This run uses the ASAP7 PDK with modified .lib files. The gates' delay, capacitance and power values were changed, so the results differ from those of the original ASAP7. The other PDK files (.lef, .gds, wire RC) are unchanged.

### src/rtl/m_unit_pkg.sv
// Shared types and constants for the RISC-V M-extension sequencing controller.
// Also holds the DONE-state result selection as a helper function.
package m_unit_pkg;

  localparam int MUX_OUT_LENGTH = 3;

  localparam logic [MUX_OUT_LENGTH-1:0] MUX_OUT_ZERO        = 3'd0;
  localparam logic [MUX_OUT_LENGTH-1:0] MUX_OUT_DIV_REM     = 3'd1;
  localparam logic [MUX_OUT_LENGTH-1:0] MUX_OUT_DIV_REM_NEG = 3'd2;
  localparam logic [MUX_OUT_LENGTH-1:0] MUX_OUT_MULT_LOWER  = 3'd3;
  localparam logic [MUX_OUT_LENGTH-1:0] MUX_OUT_MULT_UPPER  = 3'd4;
  localparam logic [MUX_OUT_LENGTH-1:0] MUX_OUT_RS1         = 3'd5;
  localparam logic [MUX_OUT_LENGTH-1:0] MUX_OUT_ONES        = 3'd6;
  localparam logic [MUX_OUT_LENGTH-1:0] MUX_OUT_MIN         = 3'd7;

  localparam logic [6:0] OPCODE_OP     = 7'b0110011;
  localparam logic [6:0] FUNCT7_MULDIV = 7'b0000001;

  typedef enum logic [1:0] {
    ST_IDLE = 2'd0,
    ST_MUL  = 2'd1,
    ST_DIV  = 2'd2,
    ST_DONE = 2'd3
  } state_e;

  typedef enum logic [2:0] {
    OP_MUL    = 3'b000,
    OP_MULH   = 3'b001,
    OP_MULHSU = 3'b010,
    OP_MULHU  = 3'b011,
    OP_DIV    = 3'b100,
    OP_DIVU   = 3'b101,
    OP_REM    = 3'b110,
    OP_REMU   = 3'b111
  } op_e;

  // Divide-by-zero outranks overflow; overflow flags are only ever set for signed ops.
  function automatic logic [MUX_OUT_LENGTH-1:0] sel_result(
    input op_e  op,
    input logic div_zero,
    input logic div_ovf,
    input logic sign1,
    input logic sign2
  );
    logic [MUX_OUT_LENGTH-1:0] sel;
    sel = MUX_OUT_ZERO;
    case (op)
      OP_MUL:                     sel = MUX_OUT_MULT_LOWER;
      OP_MULH, OP_MULHSU, OP_MULHU: sel = MUX_OUT_MULT_UPPER;
      OP_DIV: begin
        if (div_zero)           sel = MUX_OUT_ONES;
        else if (div_ovf)       sel = MUX_OUT_MIN;
        else if (sign1 ^ sign2) sel = MUX_OUT_DIV_REM_NEG;
        else                    sel = MUX_OUT_DIV_REM;
      end
      OP_DIVU: begin
        if (div_zero) sel = MUX_OUT_ONES;
        else          sel = MUX_OUT_DIV_REM;
      end
      OP_REM: begin
        if (div_zero)     sel = MUX_OUT_RS1;
        else if (div_ovf) sel = MUX_OUT_ZERO;
        else if (sign1)   sel = MUX_OUT_DIV_REM_NEG;
        else              sel = MUX_OUT_DIV_REM;
      end
      OP_REMU: begin
        if (div_zero) sel = MUX_OUT_RS1;
        else          sel = MUX_OUT_DIV_REM;
      end
      default: sel = MUX_OUT_ZERO;
    endcase
    return sel;
  endfunction

endpackage

### src/rtl/m_unit_decode.sv
// Combinational decoder: recognises OP-format M instructions and classifies
// the funct3 operation and its operand signedness.
module m_unit_decode
  import m_unit_pkg::*;
(
  input  logic [31:0] instruction,
  output logic        is_m,
  output logic        is_div,
  output op_e         op,
  output logic        signed_a,
  output logic        signed_b,
  output logic        div_signed
);

  logic unused_fields_s;

  // Register specifiers are irrelevant to sequencing.
  assign unused_fields_s = ^{instruction[24:15], instruction[11:7]};

  // Field decode and operation classification.
  always_comb begin
    op         = op_e'(instruction[14:12]);
    is_m       = (instruction[6:0] == OPCODE_OP) && (instruction[31:25] == FUNCT7_MULDIV);
    is_div     = is_m & instruction[14];
    signed_a   = is_m & ((op == OP_MULH) | (op == OP_MULHSU));
    signed_b   = is_m & (op == OP_MULH);
    div_signed = is_m & ((op == OP_DIV) | (op == OP_REM));
  end

endmodule

### src/rtl/m_unit_controller.sv
// Sequencing FSM for the M-extension unit: accepts a request, times the
// multiply/divide phases, and selects the result in DONE.
module m_unit_controller
  import m_unit_pkg::*;
#(
  parameter int MUL_CYCLES = 2,
  parameter int DIV_CYCLES = 32
) (
  input  logic                      clk,
  input  logic                      reset,
  input  logic                      valid,
  input  logic [31:0]               instruction,
  input  logic                      rs1_msb,
  input  logic                      rs2_msb,
  input  logic                      rs2_zero,
  input  logic                      div_ovf,
  output logic                      load,
  output logic                      mul_en,
  output logic                      mul_signed_a,
  output logic                      mul_signed_b,
  output logic                      div_step,
  output logic [MUX_OUT_LENGTH-1:0] mux_out,
  output logic                      busy,
  output logic                      ready,
  output logic                      wr
);

  localparam int CNT_MAX = (MUL_CYCLES > DIV_CYCLES) ? MUL_CYCLES : DIV_CYCLES;
  localparam int CNT_W   = $clog2(CNT_MAX + 1);
  localparam logic [CNT_W-1:0] MUL_LAST = CNT_W'(MUL_CYCLES - 1);
  localparam logic [CNT_W-1:0] DIV_LAST = CNT_W'(DIV_CYCLES - 1);

  state_e           state_r, state_s;
  logic [CNT_W-1:0] cnt_r, cnt_s;

  logic is_m_s, is_div_s, signed_a_s, signed_b_s, div_signed_s;
  op_e  op_s;
  logic accept_s, special_s;

  op_e  op_r;
  logic zero_r, ovf_r, sign1_r, sign2_r, sa_r, sb_r;

  m_unit_decode u_decode (
    .instruction (instruction),
    .is_m        (is_m_s),
    .is_div      (is_div_s),
    .op          (op_s),
    .signed_a    (signed_a_s),
    .signed_b    (signed_b_s),
    .div_signed  (div_signed_s)
  );

  // Acceptance and the divide corner cases that skip the iterative phase.
  assign accept_s  = valid & is_m_s & (state_r == ST_IDLE);
  assign special_s = is_div_s & (rs2_zero | (div_ovf & div_signed_s));
  assign load      = accept_s;

  // State and cycle counter registers.
  always_ff @(posedge clk) begin
    if (reset) begin
      state_r <= ST_IDLE;
      cnt_r   <= '0;
    end else begin
      state_r <= state_s;
      cnt_r   <= cnt_s;
    end
  end

  // Next-state and counter logic.
  always_comb begin
    state_s = state_r;
    cnt_s   = '0;
    case (state_r)
      ST_IDLE: begin
        if (accept_s) begin
          if (!is_div_s)      state_s = ST_MUL;
          else if (special_s) state_s = ST_DONE;
          else                state_s = ST_DIV;
        end else begin
          state_s = ST_IDLE;
        end
      end
      ST_MUL: begin
        if (cnt_r == MUL_LAST) begin
          state_s = ST_DONE;
        end else begin
          state_s = ST_MUL;
          cnt_s   = cnt_r + CNT_W'(1);
        end
      end
      ST_DIV: begin
        if (cnt_r == DIV_LAST) begin
          state_s = ST_DONE;
        end else begin
          state_s = ST_DIV;
          cnt_s   = cnt_r + CNT_W'(1);
        end
      end
      ST_DONE: state_s = ST_IDLE;
      default: state_s = ST_IDLE;
    endcase
  end

  // Operation and operand flags captured on acceptance; overflow only matters for signed divides.
  always_ff @(posedge clk) begin
    if (reset) begin
      op_r    <= OP_MUL;
      zero_r  <= 1'b0;
      ovf_r   <= 1'b0;
      sign1_r <= 1'b0;
      sign2_r <= 1'b0;
      sa_r    <= 1'b0;
      sb_r    <= 1'b0;
    end else if (accept_s) begin
      op_r    <= op_s;
      zero_r  <= rs2_zero & is_div_s;
      ovf_r   <= div_ovf & div_signed_s;
      sign1_r <= rs1_msb & div_signed_s;
      sign2_r <= rs2_msb & div_signed_s;
      sa_r    <= signed_a_s;
      sb_r    <= signed_b_s;
    end else begin
      op_r    <= op_r;
      zero_r  <= zero_r;
      ovf_r   <= ovf_r;
      sign1_r <= sign1_r;
      sign2_r <= sign2_r;
      sa_r    <= sa_r;
      sb_r    <= sb_r;
    end
  end

  // Datapath strobes and handshake derived from the registered state.
  always_comb begin
    mul_en       = (state_r == ST_MUL);
    mul_signed_a = mul_en & sa_r;
    mul_signed_b = mul_en & sb_r;
    div_step     = (state_r == ST_DIV);
    busy         = (state_r != ST_IDLE);
    ready        = (state_r == ST_DONE);
    wr           = ready;
    if (state_r == ST_DONE) begin
      mux_out = sel_result(op_r, zero_r, ovf_r, sign1_r, sign2_r);
    end else begin
      mux_out = MUX_OUT_ZERO;
    end
  end

endmodule

### config.mk
export PLATFORM = asap7
export DESIGN_NAME = m_unit_controller
export DESIGN_NICKNAME = d
export VERILOG_FILES = /design/src/rtl/m_unit_pkg.sv /design/src/rtl/m_unit_decode.sv /design/src/rtl/m_unit_controller.sv
export SDC_FILE = /design/constraint.sdc
export NUM_CORES = 1
export LEC_CHECK = 0
export ABC_AREA = 0
export BC_NLDM_LIB_FILES = /design/modified/asap7sc7p5t_AO_RVT_FF_nldm_211120.lib /design/modified/asap7sc7p5t_INVBUF_RVT_FF_nldm_220122.lib /design/modified/asap7sc7p5t_OA_RVT_FF_nldm_211120.lib /design/modified/asap7sc7p5t_SIMPLE_RVT_FF_nldm_211120.lib /design/modified/asap7sc7p5t_SEQ_RVT_FF_nldm_220123.lib
export BUFFER_PORTS_ARGS = -buffer_cell BUFx2_ASAP7_75t_R
export CORE_UTILIZATION = 30
export CORNER = BC
export DETAILED_ROUTE_END_ITERATION = 10
export GPL_ROUTABILITY_DRIVEN = 0
export REMOVE_ABC_BUFFERS = 1
export SLEW_MARGIN = 20
export SYNTH_ARGS = -nofsm -noshare
export SYNTH_HDL_FRONTEND = slang
export SYNTH_SLANG_ARGS = --single-unit
### constraint.sdc
# times in ps, capacitances in fF
create_clock -name clk -period 184 [get_ports clk]
set_clock_uncertainty 10 [all_clocks]
set_input_delay 27.6 -clock clk [delete_from_list [all_inputs] [get_ports clk]]
set_output_delay 27.6 -clock clk [all_outputs]
set_load 5 [all_outputs]
### asap7_excerpts/config.mk
# Some lines of asap7/config.mk
# A value set with ?= is a default, which the design's own settings replace.
export DONT_USE_CELLS          = *x1p*_ASAP7* *xp*_ASAP7*
export DONT_USE_CELLS          += SDF* ICG*
export IO_PLACER_H             ?= M4
export IO_PLACER_V             ?= M5
export PLACE_DENSITY ?= 0.60
export MIN_ROUTING_LAYER       ?= M2
export MIN_CLK_ROUTING_LAYER   ?= M4
export MAX_ROUTING_LAYER       ?= M7
### asap7_excerpts/tech.lef
# Some lines of asap7/lef/asap7_tech_1x_201209.lef
LAYER M2
  TYPE ROUTING ;
  DIRECTION HORIZONTAL ;
  WIDTH 0.018 ;
  PITCH 0.045 0.036 ;
END M2
LAYER M3
  TYPE ROUTING ;
  DIRECTION VERTICAL ;
  PITCH 0.036 ;
  WIDTH 0.018 ;
END M3
LAYER M4
  TYPE ROUTING ;
  DIRECTION HORIZONTAL ;
  PITCH 0.048 ;
  WIDTH 0.024 ;
END M4
LAYER M5
  TYPE ROUTING ;
  DIRECTION VERTICAL ;
  PITCH 0.048 ;
  WIDTH 0.024 ;
END M5
LAYER M6
  TYPE ROUTING ;
  DIRECTION HORIZONTAL ;
  PITCH 0.064 ;
  WIDTH 0.032 ;
END M6
LAYER M7
  TYPE ROUTING ;
  DIRECTION VERTICAL ;
  PITCH 0.064 ;
  WIDTH 0.032 ;
  TYPE ROUTING ;
  DIRECTION VERTICAL ;
END M7
# Some lines of asap7/lef/asap7sc7p5t_28_R_1x_220121a.lef
SITE asap7sc7p5t
  CLASS CORE ;
  SIZE 0.054 BY 0.270 ;
END asap7sc7p5t
### asap7_excerpts/setRC.tcl
# Some lines of asap7/setRC.tcl
# kohm/um and fF/um, for estimates until the routed wires are extracted.
set_layer_rc -layer M2 -resistance 4.62311E-02 -capacitance 1.84542E-01
set_layer_rc -layer M3 -resistance 3.63251E-02 -capacitance 1.53955E-01
set_layer_rc -layer M4 -resistance 2.03083E-02 -capacitance 1.89434E-01
set_layer_rc -layer M5 -resistance 1.93005E-02 -capacitance 1.71593E-01
set_layer_rc -layer M6 -resistance 1.18619E-02 -capacitance 1.76146E-01
set_layer_rc -layer M7 -resistance 1.25311E-02 -capacitance 1.47030E-01
set_wire_rc -signal -resistance 3.23151E-02 -capacitance 1.73323E-01
set_wire_rc -clock -resistance 5.13971E-02 -capacitance 1.44549E-01
### asap7_excerpts/modified/cells.lib
/* Modified .lib (not the original ASAP7 values) */
/* Excerpt of the modified library that the flow read. Cells: for some kinds of gate, the type with
   the most instances after synthesis of the first run. Some cells of the worst setup path after
   synthesis of the first run are included. Delay tables are given for some arcs of that path, cut
   to the rows and columns near its slews and loads. The other tables are samples, cut to their
   first index points. All files have the units and conditions of the first. Other cells, attributes
   and tables are omitted. */
/* /design/modified/asap7sc7p5t_AO_RVT_FF_nldm_211120.lib (modified) */
library (asap7sc7p5t_AO_RVT_FF_nldm_211120) {
  delay_model : table_lookup;
  capacitive_load_unit (1,ff);
  leakage_power_unit : "1pW";
  time_unit : "1ps";
  voltage_unit : "1V";
  nom_voltage : 0.77;
  lu_table_template (delay_template_7x7_x1) {
    variable_1 : input_net_transition;
    variable_2 : total_output_net_capacitance;
  }
  power_lut_template (power_template_7x7_x1) {
    variable_1 : input_transition_time;
    variable_2 : total_output_net_capacitance;
  }
  cell (AOI21x1_ASAP7_75t_R) {
    area : 0.11664;
    leakage_power () {
      value : 84.0243;
    }
    pin (Y) {
      direction : output;
      function : "(!A1 * !B) + (!A2 * !B)";
      timing () {
        related_pin : "A2";
        timing_sense : negative_unate;
        timing_type : combinational;
        cell_rise (delay_template_7x7_x1) {
          index_1 ("10, 20");
          index_2 ("0.36, 0.72");
          values ( \
            "7.68789, 8.68771", \
            "9.30098, 10.4787" \
          );
        }
      }
      internal_power () {
        related_pin : "B";
        when : "(!A1 * !A2)";
        rise_power (power_template_7x7_x1) {
          index_1 ("5, 10, 20");
          index_2 ("0.36, 0.72, 1.44");
          values ( \
            "0.402752, 0.408682, 0.414844", \
            "0.395974, 0.399264, 0.405067", \
            "0.401238, 0.402415, 0.404526" \
          );
        }
      }
    }
    pin (A1) {
      direction : input;
      capacitance : 0.967036;
    }
    pin (A2) {
      direction : input;
      capacitance : 0.850021;
    }
    pin (B) {
      direction : input;
      capacitance : 0.968464;
    }
  }
}
/* /design/modified/asap7sc7p5t_INVBUF_RVT_FF_nldm_220122.lib (modified) */
library (asap7sc7p5t_INVBUF_RVT_FF_nldm_211120) {
  lu_table_template (delay_template_7x7_x1) {
    variable_1 : input_net_transition;
    variable_2 : total_output_net_capacitance;
  }
  cell (BUFx2_ASAP7_75t_R) {
    area : 0.0729;
    leakage_power () {
      value : 67.8433;
    }
    pin (Y) {
      direction : output;
      function : "A";
    }
    pin (A) {
      direction : input;
      capacitance : 0.432782;
    }
  }
  cell (BUFx3_ASAP7_75t_R) {
    area : 0.08748;
    pin (Y) {
      direction : output;
      function : "A";
      timing () {
        related_pin : "A";
        timing_sense : positive_unate;
        timing_type : combinational;
        cell_rise (delay_template_7x7_x1) {
          index_1 ("5, 10, 20");
          index_2 ("2.88, 5.76, 11.52");
          values ( \
            "11.2801, 13.7432, 18.2607", \
            "12.561, 15.0147, 19.5258", \
            "14.8708, 17.3352, 21.8097" \
          );
        }
      }
    }
    pin (A) {
      direction : input;
      capacitance : 0.520135;
    }
  }
  cell (INVx1_ASAP7_75t_R) {
    area : 0.04374;
    leakage_power () {
      value : 45.3365;
    }
    pin (Y) {
      direction : output;
      function : "!A";
      timing () {
        related_pin : "A";
        timing_sense : negative_unate;
        timing_type : combinational;
        cell_rise (delay_template_7x7_x1) {
          index_1 ("5, 10");
          index_2 ("0.72, 1.44");
          values ( \
            "5.09658, 7.03448", \
            "6.54694, 8.68469" \
          );
        }
      }
    }
    pin (A) {
      direction : input;
      capacitance : 0.608507;
    }
  }
}
/* /design/modified/asap7sc7p5t_OA_RVT_FF_nldm_211120.lib (modified) */
library (asap7sc7p5t_OA_RVT_FF_nldm_211120) {
  lu_table_template (delay_template_7x7_x1) {
    variable_1 : input_net_transition;
    variable_2 : total_output_net_capacitance;
  }
  power_lut_template (power_template_7x7_x1) {
    variable_1 : input_transition_time;
    variable_2 : total_output_net_capacitance;
  }
  cell (OAI21x1_ASAP7_75t_R) {
    area : 0.11664;
    leakage_power () {
      value : 84.2486;
    }
    pin (Y) {
      direction : output;
      function : "(!A1 * !A2) + (!B)";
      timing () {
        related_pin : "A1";
        timing_sense : negative_unate;
        timing_type : combinational;
        cell_rise (delay_template_7x7_x1) {
          index_1 ("5, 10");
          index_2 ("0.72, 1.44");
          values ( \
            "9.07268, 11.3526", \
            "10.8641, 13.1083" \
          );
        }
      }
      internal_power () {
        related_pin : "B";
        when : "(!A1 * A2)";
        rise_power (power_template_7x7_x1) {
          index_1 ("5, 10");
          index_2 ("0.72, 1.44, 2.88");
          values ( \
            "0.399015, 0.40673, 0.417461", \
            "0.389771, 0.394427, 0.404264" \
          );
        }
      }
    }
    pin (A1) {
      direction : input;
      capacitance : 1.04094;
    }
    pin (A2) {
      direction : input;
      capacitance : 0.906293;
    }
    pin (B) {
      direction : input;
      capacitance : 1.15827;
    }
  }
}
/* /design/modified/asap7sc7p5t_SIMPLE_RVT_FF_nldm_211120.lib (modified) */
library (asap7sc7p5t_SIMPLE_RVT_FF_nldm_250407) {
  lu_table_template (delay_template_7x7) {
    variable_1 : input_net_transition;
    variable_2 : total_output_net_capacitance;
  }
  cell (AND3x1_ASAP7_75t_R) {
    area : 0.08748;
    cell_leakage_power : 62.5478;
    leakage_power () {
      value : 62.5478;
    }
    pin (Y) {
      direction : output;
      function : "(A * B * C)";
      timing () {
        related_pin : "A";
        timing_sense : positive_unate;
        timing_type : combinational;
        cell_rise (delay_template_7x7) {
          index_1 ("5, 10, 20");
          index_2 ("0.72, 1.44");
          values ( \
            "17.1568, 19.9452", \
            "18.5246, 21.2975", \
            "21.2359, 24.0233" \
          );
        }
      }
    }
    pin (A) {
      direction : input;
      capacitance : 0.659855;
    }
    pin (B) {
      direction : input;
      capacitance : 0.618571;
    }
    pin (C) {
      direction : input;
      capacitance : 0.651871;
    }
  }
  cell (NAND2x1_ASAP7_75t_R) {
    area : 0.08748;
    cell_leakage_power : 68.6414;
    leakage_power () {
      value : 68.6414;
    }
    pin (Y) {
      direction : output;
      function : "(!A) + (!B)";
    }
    pin (A) {
      direction : input;
      capacitance : 0.798445;
    }
    pin (B) {
      direction : input;
      capacitance : 0.799607;
    }
  }
  cell (NAND2x2_ASAP7_75t_R) {
    area : 0.1458;
    pin (Y) {
      direction : output;
      function : "(!A) + (!B)";
      timing () {
        related_pin : "A";
        timing_sense : negative_unate;
        timing_type : combinational;
        cell_fall (delay_template_7x7) {
          index_1 ("10, 20");
          index_2 ("2.88, 5.76");
          values ( \
            "6.52577, 8.92816", \
            "7.60057, 10.3364" \
          );
        }
      }
    }
    pin (A) {
      direction : input;
      capacitance : 1.55333;
    }
    pin (B) {
      direction : input;
      capacitance : 1.6441;
    }
  }
  cell (NOR2x1_ASAP7_75t_R) {
    area : 0.08748;
    cell_leakage_power : 32.111;
    leakage_power () {
      value : 32.111;
    }
    pin (Y) {
      direction : output;
      function : "(!A * !B)";
      timing () {
        related_pin : "A";
        timing_sense : negative_unate;
        timing_type : combinational;
        cell_rise (delay_template_7x7) {
          index_1 ("5, 10, 20");
          index_2 ("0.72, 1.44, 2.88");
          values ( \
            "8.85511, 11.3205, 16.1425", \
            "10.4457, 12.9898, 17.8359", \
            "12.4948, 15.5281, 20.913" \
          );
        }
      }
    }
    pin (A) {
      direction : input;
      capacitance : 1.02407;
    }
    pin (B) {
      direction : input;
      capacitance : 1.03794;
    }
  }
  cell (OR4x1_ASAP7_75t_R) {
    area : 0.10206;
    pin (Y) {
      direction : output;
      function : "(A) + (B) + (C) + (D)";
      timing () {
        related_pin : "C";
        timing_sense : positive_unate;
        timing_type : combinational;
        cell_fall (delay_template_7x7) {
          index_1 ("10, 20");
          index_2 ("0.72, 1.44, 2.88");
          values ( \
            "33.4167, 37.1178, 43.1933", \
            "35.6961, 39.3926, 45.4685" \
          );
        }
      }
    }
    pin (A) {
      direction : input;
      capacitance : 0.578098;
    }
    pin (B) {
      direction : input;
      capacitance : 0.540008;
    }
    pin (C) {
      direction : input;
      capacitance : 0.538854;
    }
    pin (D) {
      direction : input;
      capacitance : 0.55479;
    }
  }
  cell (OR5x1_ASAP7_75t_R) {
    area : 0.11664;
    cell_leakage_power : 86.5176;
    leakage_power () {
      value : 86.5176;
    }
    pin (Y) {
      direction : output;
      function : "(A) + (B) + (C) + (D) + (E)";
    }
    pin (A) {
      direction : input;
      capacitance : 0.499259;
    }
    pin (B) {
      direction : input;
      capacitance : 0.459781;
    }
    pin (C) {
      direction : input;
      capacitance : 0.458017;
    }
    pin (D) {
      direction : input;
      capacitance : 0.458374;
    }
    pin (E) {
      direction : input;
      capacitance : 0.494251;
    }
  }
  cell (XOR2x2_ASAP7_75t_R) {
    area : 0.16038;
    cell_leakage_power : 190.841;
    leakage_power () {
      value : 190.841;
    }
    pin (Y) {
      direction : output;
      function : "(A * !B) + (!A * B)";
      timing () {
        related_pin : "A";
        timing_sense : non_unate;
        timing_type : combinational;
        cell_rise (delay_template_7x7) {
          index_1 ("5, 10");
          index_2 ("1.44, 2.88, 5.76");
          values ( \
            "23.9403, 26.6197, 31.1807", \
            "25.461, 28.1447, 32.7048" \
          );
        }
      }
    }
    pin (A) {
      direction : input;
      capacitance : 0.816577;
    }
    pin (B) {
      direction : input;
      capacitance : 0.887027;
    }
  }
}
/* /design/modified/asap7sc7p5t_SEQ_RVT_FF_nldm_220123.lib (modified) */
library (asap7sc7p5t_SEQ_RVT_FF_nldm_220123) {
  lu_table_template (delay_template_7x7) {
    variable_1 : input_net_transition;
    variable_2 : total_output_net_capacitance;
  }
  power_lut_template (passive_power_template_7x1) {
    variable_1 : input_transition_time;
  }
  cell (DFFHQNx1_ASAP7_75t_R) {
    area : 0.2916;
    leakage_power () {
      value : 194.4;
    }
    pin (QN) {
      direction : output;
      function : "IQN";
      timing () {
        related_pin : "CLK";
        timing_sense : non_unate;
        timing_type : rising_edge;
        cell_rise (delay_template_7x7) {
          index_1 ("5, 10");
          index_2 ("0.72, 1.44");
          values ( \
            "35.7802, 39.3114", \
            "37.4475, 40.9365" \
          );
        }
      }
    }
    pin (CLK) {
      direction : input;
      capacitance : 0.54289;
      internal_power () {
        when : "(!D * !QN)";
        fall_power (passive_power_template_7x1) {
          index_1 ("5, 10, 20");
          values ( \
            "0.693441, 0.687844, 0.682862" \
          );
        }
      }
    }
    pin (D) {
      direction : input;
      capacitance : 0.646204;
    }
    ff (IQN,IQNN) {
      clocked_on : "CLK";
      next_state : "!D";
    }
  }
}
# results with the modified .lib
Cells and area after synthesis of the first run, for the excerpt's cell types

Instances and area:

| cell type                     | count | area of all instances (um^2) |
|---|---|---|
| INVx1                         | 22    | 0.962 |
| DFFHQNx1                      | 17    | 4.957 |
| AOI21x1                       | 10    | 1.166 |
| OAI21x1                       | 10    | 1.166 |
| NAND2x1                       | 10    | 0.875 |
| OR5x1                         | 7     | 0.816 |
| AND3x1                        | 7     | 0.612 |
| BUFx2                         | 6     | 0.437 |
| OR4x1                         | 5     | 0.510 |
| BUFx3                         | 5     | 0.437 |
| XOR2x2                        | 2     | 0.321 |
| NOR2x1                        | 2     | 0.175 |
| NAND2x2                       | 1     | 0.146 |
| types not in the excerpt (17) | 39    | 4.957 |
| total                         | 143   | 17.540 |

Worst setup path after synthesis of the first run, arc by arc

Ideal clock, no wire load.

Path type: register to register
Launch clock arrival: 0.0 ps

Arcs:

| cell type | pins      | edge in and out | input slew (ps) | load (fF) | cell delay (ps) |
|---|---|---|---|---|---|
| DFFHQNx1  | CLK to QN | rise to rise    | 0.0             | 0.52      | 33.1 |
| BUFx3     | A to Y    | rise to rise    | 12.0            | 5.85      | 15.5 |
| NAND2x2   | A to Y    | rise to fall    | 12.6            | 5.49      | 9.1 |
| OR5x1     | E to Y    | fall to fall    | 12.9            | 1.00      | 43.8 |
| BUFx6f    | A to Y    | fall to fall    | 16.6            | 6.49      | 14.8 |
| BUFx5     | A to Y    | fall to fall    | 7.8             | 9.17      | 18.0 |
| OR4x1     | C to Y    | fall to fall    | 12.0            | 0.85      | 34.6 |
| AOI21x1   | A2 to Y   | fall to rise    | 13.7            | 0.65      | 9.1 |

Data arrival time: 178.0 ps
Data required time: 157.8 ps
Slack: -20.2 ps

# results with the modified .lib
==> results.toml, run 1 <==
[clocking]
cts_tree = "done"
clkLatencyLatePin_ps = 28
htreeDepth = 1
cts.clk_slew.worst_paths_ps = 22
cts_sinks = 17
cts_buffers = 3
cts-root-buf = "BUFx2"
cts_buffer_depth = 2

[route]
wl_per_cell_um = 1.265
vias_per_cell = 5.354
vias = 1392
drt-total-wl_um = 329
firstDrtPassIters = 3
drt_iter0_drc = 9
drcViolationCount = 0
ant_nets = 0

[synthesis]
synth_top_flop_cell = "DFFHQNx1"
ys_types = 30
synth_cells = 143
synth.most_common_cell = "INVx1"
postSynth.asyncResetShare = 0
synth.top_cells.by_count = "22 x INVx1, 17 x DFFHQNx1, 10 x AOI21x1, 10 x NAND2x1, 10 x OAI21x1"
yosysSeqAreaShare = 0.2826
yosys_warnings = 1
synth-seq-cells = 17
syn-cell-area_um2 = 17.54
synth_top_area_cell = "DFFHQNx1"
synthTopCellsByArea = "DFFHQNx1 28%, AOI21x1 6.7%, OAI21x1 6.7%"
synth_top_area_share = 0.2826
syn_area_per_cell_um2 = 0.1227

[finish]
utilization = 0.4243
nFillCells = 299
diodes = 0
fin_area_um2 = 24.42
final_nets = 244
layout-drive-gt1-share = 0.4951
syn_to_final_growth_pct = 39.23

[status]
status = "complete, but fails checks"
violations = "negative setup slack"

[placed_design]
place_area_um2 = 22.00
hpwlAfterDp_um = 271.3
portBuffers = 34

[die]
io_pins = 50
start_util = 0.3047
rows = 28
dieArea_um2 = 93.05
die_w_um = 9.646
core_area_um2 = 57.56
die_h_um = 9.646

[global_route]
grt_pass1_vias = 1423
grt_overflow = 0
grt_pass1_wl_um = 573
grt_use_total = 0.04803
grt_max_degree = 12

[sta]
holdWs_ps = 6.900
rsz0062_at_grt = "yes"
worst_slack_ps = -24.47
period_share = 1.133
fin_setup_tns_ps = -101.1
worstMarginPinSlew_ps = 39.10
slew_headroom = 0.8778
timing.final.hold_violations = 0
finalMaxSlewViolations = 0
fmax_mhz = 4797
finalCriticalPeriod_ps = 208.5
setup_violations = 6

[setup_path]
critPathMaxFanout = 3
cp-end-kind = "primary output"
worstSetupPathType = "register to primary output"
critPathLaunchType = "register"
worstPathArrival_ps = 171
worst-endpoint-required_ps = 146

[job]
max_cap_viol_count = 0

[pwr]
seq_power_share = 0.529
p_sw_uw = 64.28
power.leakage_nw = 18.41
power-per-cell-area_mw_per_mm2 = 10150
pwr-share-comb = 0.131
ir_worst_vdd_mv = 3.493
pwr-share-clk = 0.339
swShare = 0.2593
intPower_uw = 183.6

[worst_hold_path]
min_path_type = "primary input to register"
==> cells by family (layout without fill, tap and decap cells) <==
group / after synthesis / after routing / share of synthesized area
buffers and inverters: 39 / 100 / 0.1879
and+or+nand+nor: 50 / 50 / 0.2835
AOI/OAI and AO/OA: 34 / 34 / 0.2186
xor gates and xnor gates: 3 / 3 / 0.02743
DFF: 17 / 17 / 0.2826
==> power groups by stage <==
| stage | registers [mW] | logic [mW] | clock network, mW |
|---|---|---|---|
| after floorplan | 0.137 | 0.00855 | 0 |
| after global placement | 0.137 | 0.0289 | 0 |
| after detailed placement | 0.137 | 0.0290 | 0 |
| after CTS | 0.131 | 0.0318 | 0.0852 |
| after global routing | 0.131 | 0.0340 | 0.0908 |
| final | 0.131 | 0.0325 | 0.0841 |
==> critical path, stage by stage (launching register included) <==
cell and delay [ps]:
DFFHQNx1 47, XOR2x2 25, OR3x1 26, AND3x1 13, OA21x2 20, BUFx6f 12
==> per-stage QoR <==
step                      total power, mW  worst slack (ps)  instances
after floorplan                    0.1453            -67.34        127
after global placement             0.1656            -23.62        240
after detailed placement           0.1657            -23.73        240
after CTS                          0.2483            -24.11        256
after global routing               0.2561            -30.46        260
final                              0.2479            -24.47        260
==> repair_timing <==
action / in CTS / in global routing
setup endpoints to repair: 9 / 9
setup buffers: 11 / 5
hold buffers: 1 / 0
gates resized for setup: 14 / 4
hold endpoints to repair: 8 / 0
pin swaps: 15 / 9
==> layer usage <==
metal | part of all wire | up-vias | track usage | wire length [µm]
M3 | 0.48 | 61 | 0.09567 | 158
M2 | 0.38 | 708 | 0.09756 | 125
M1 | - | 612 | - | -
M5 | 0.018 | 0 | 0.008988 | 6
M4 | 0.12 | 11 | 0.03129 | 39
M6 | 0 | 0 | 0 | 0
M7 | 0 | - | 0 | 0
==> placed cells by master (no fill, tap or decap), types with 2 or more instances in the layout <==
cell type  count
OR5x1          7
NAND2x1       10
OR4x1          5
BUFx2         33
AO21x1         3
OA211x2        8
OA21x2         3
BUFx3         37
OR2x2          2
XOR2x2         2
OR3x1          6
AND3x1         7
BUFx6f         4
NOR2x1         2
DFFHQNx1      17
AND4x1         4
AOI21x1       10
OAI21x1       10
AND2x2         2
INVx1         21
==> state kept, by name, summed over array words and instances (netlist names) <==
signal	cells
cnt_r	6
op_r	3
ovf_r	1
sa_r	1
sb_r	1
sign1_r	1
sign2_r	1
state_r	2
zero_r	1
==> area by class of cell <==
| cell class | count | area [µm²] | share of cell area |
|---|---|---|---|
| Inverter | 23 | 1.531 | 0.06269 |
| Sequential cell | 17 | 4.957 | 0.2030 |
| Clock buffer | 3 | 0.2187 | 0.008955 |
| Tap cell | 56 | 1.633 | 0.06687 |
| Clock inverter | 1 | 0.1021 | 0.004179 |
| Multi-Input combinational cell | 87 | 9.594 | 0.3928 |
| Timing Repair Buffer | 73 | 6.386 | 0.2615 |
==> path summary, 6_finish.rpt <==
| check | start | end | slack (ps) | cells after the start |
|---|---|---|---|---|
| min reg2reg | sb_r | sb_r | 36 | 3 |
| max reg2reg | state_r[0] | sign1_r | -6 | 6 |
| min | reset | ovf_r | 7 | 3 |
| max | sign1_r | mux_out[1] | -24 | 5 |
(Power assumes the default switching activity.)
==> run 2, diff against run 1 <==
--- a/config.mk
+++ b/config.mk
@@ -12,6 +12,7 @@
 export CORNER = BC
 export DETAILED_ROUTE_END_ITERATION = 10
 export GPL_ROUTABILITY_DRIVEN = 0
+export GPL_TIMING_DRIVEN = 1
 export REMOVE_ABC_BUFFERS = 1
 export SLEW_MARGIN = 20
 export SYNTH_ARGS = -nofsm -noshare
==> constraint.sdc (replaced) <==
# times in ps, capacitances in fF
create_clock -name clk -period 184 [get_ports clk]
set_clock_uncertainty 10 [all_clocks]
set_input_delay 18.4 -clock clk [delete_from_list [all_inputs] [get_ports clk]]
set_output_delay 18.4 -clock clk [all_outputs]
set_load 5 [all_outputs]
# results with the modified .lib
==> run 2 against run 1 <==
The run still ends with negative setup slack unresolved. Non-clock buffer count is 2 higher. First-iteration DRC count is 140% higher. Clock power is 5.6% lower. Sequential share of layout area is 0.085 points lower. Largest power group unchanged. Critical path type unchanged. Hold slack worse by 3.5 ps. Maximum frequency is 5.4% higher. Clock-buffer cell count stayed put.
==> results.toml, run 2 (synthesis results as in run 1) <==
[status]
status = "complete, but fails checks"
violations = "negative setup slack"

[route]
vias_per_cell = 5.393
wl_per_cell_um = 1.324
drcViolationCount = 0
firstDrtPassIters = 3
vias = 1413
drt_iter0_drc = 22
drt-total-wl_um = 347
ant_nets = 0

[finish]
diodes = 0
syn_to_final_growth_pct = 39.82
nFillCells = 300
utilization = 0.4260
multiInputGateArea_um2 = 9.594
final_common_cell = "BUFx3"
regArea_um2 = 4.957
largest_reg_flops = 6
final_nets = 246
layout-drive-gt1-share = 0.5000
fin_cells = 262
mostFrequentLayoutCells = "37 x BUFx3, 36 x BUFx2, 21 x INVx1"
fin_area_um2 = 24.52
regMostFlops = "cnt_r"
reg_top3 = "cnt_r x6, op_r x3, state_r x2"

[global_route]
grt_pass1_wl_um = 585
grt_overflow = 0
grt_pass1_vias = 1416
grt_use_total = 0.04868
grt_max_degree = 11

[sta]
finalCriticalPeriod_ps = 197.8
rsz0062_at_grt = "yes"
fmax_mhz = 5056
period_share = 1.075
fin_setup_tns_ps = -106.5
timing.final.hold_violations = 0
worstMarginPinSlew_ps = 37.48
setup_violations = 14
slew_headroom = 0.8829
worst_slack_ps = -13.79
finalMaxSlewViolations = 0

[setup_path]
slowest_delay_ps = 46
cp-end-kind = "primary output"
worstPathArrival_ps = 169
slowest_stage = "DFFHQNx1"
crit_chain = "XOR2x2, OR3x1, AND3x1, OA21x2, BUFx6f"
cpLargestDelayFamily = "flip-flops"
worst-path-buf-inv = 1
critPathLaunchType = "register"
worstSetupPathType = "register to primary output"
worst-endpoint-required_ps = 156
critPathMaxFanout = 3

[placed_design]
portBuffers = 34
place_inst = 238
place_area_um2 = 21.77
hpwlAfterDp_um = 274.7

[die]
core_area_um2 = 57.56
rows = 28
die_h_um = 9.646
die_w_um = 9.646
io_pins = 50
dieArea_um2 = 93.05
start_util = 0.3047

[clocking]
cts_buffers = 3
cts_tree = "done"
cts_sinks = 17
cts-root-buf = "BUFx2"
clkLatencyLatePin_ps = 28
htreeDepth = 1
cts_buffer_depth = 2
cts.clk_slew.worst_paths_ps = 22

[job]
max_cap_viol_count = 0

[pwr]
ir_worst_vdd_mv = 3.555
power.leakage_nw = 18.55
power-per-cell-area_mw_per_mm2 = 9975
finalPower_uw = 244.6

[worst_hold_path]
min_path_type = "primary input to register"
-- run 2: cell types whose count changed in the layout (fill, tap and decap cells not counted) --
cell	change
INVx3	+1
BUFx4f	-1
INVx4	+1
BUFx2	+3
INVx5	-1
INVx2	-1
-- run 2: final cells by class --
cell class	count	area share
Clock buffer	3	0.008918
Tap cell	56	0.06659
Clock inverter	1	0.002973
Inverter	23	0.06361
Timing Repair Buffer	75	0.2646
Sequential cell	17	0.2021
Multi-Input combinational cell	87	0.3912
-- run 2: stage by stage --
step                worst slack [ps]  hold WS (ps)
finish                        -13.79         3.370
global route                  -19.53         2.493
CTS                           -13.43         2.994
detailed placement            -14.49         22.88
global placement              -14.80         22.79
floorplan                     -67.34         2.597
-- run 2: per-layer routing --
| metal | wire length (µm) | global-route usage | part of all wire |
|---|---|---|---|
| M2 | 135 | 0.1018 | 0.39 |
| M3 | 168 | 0.09602 | 0.48 |
| M4 | 35 | 0.03175 | 0.10 |
| M5 | 6 | 0.007096 | 0.017 |
| M6 | 0 | 0 | 0 |
| M7 | 0 | 0 | 0 |
-- run 2: where the power goes --
part	total, mW	switching (mW)	internal (mW)
clock	0.0794	0.0491	0.0303
combinational	0.0339	0.0134	0.0206
sequential	0.131	0.00000190	0.131
-- run 2: worst paths after layout --
check,start,end,slack [ps],cells past startpoint
max,sign1_r,mux_out[1],-14,5
max reg2reg,state_r[0],sign1_r,-12,7
min reg2reg,sb_r,sb_r,36,3
min,instruction[13],op_r[1],3,2
-- run 2: repair_timing --
| item | 4_1_cts | 5_1_grt |
|---|---|---|
| endpoints found under the hold margin | 8 | 0 |
| setup buffers | 9 | 9 |
| pin swaps | 16 | 11 |
| hold buffers | 3 | 0 |
| resized for setup | 18 | 2 |
| setup endpoints to repair | 10 | 9 |
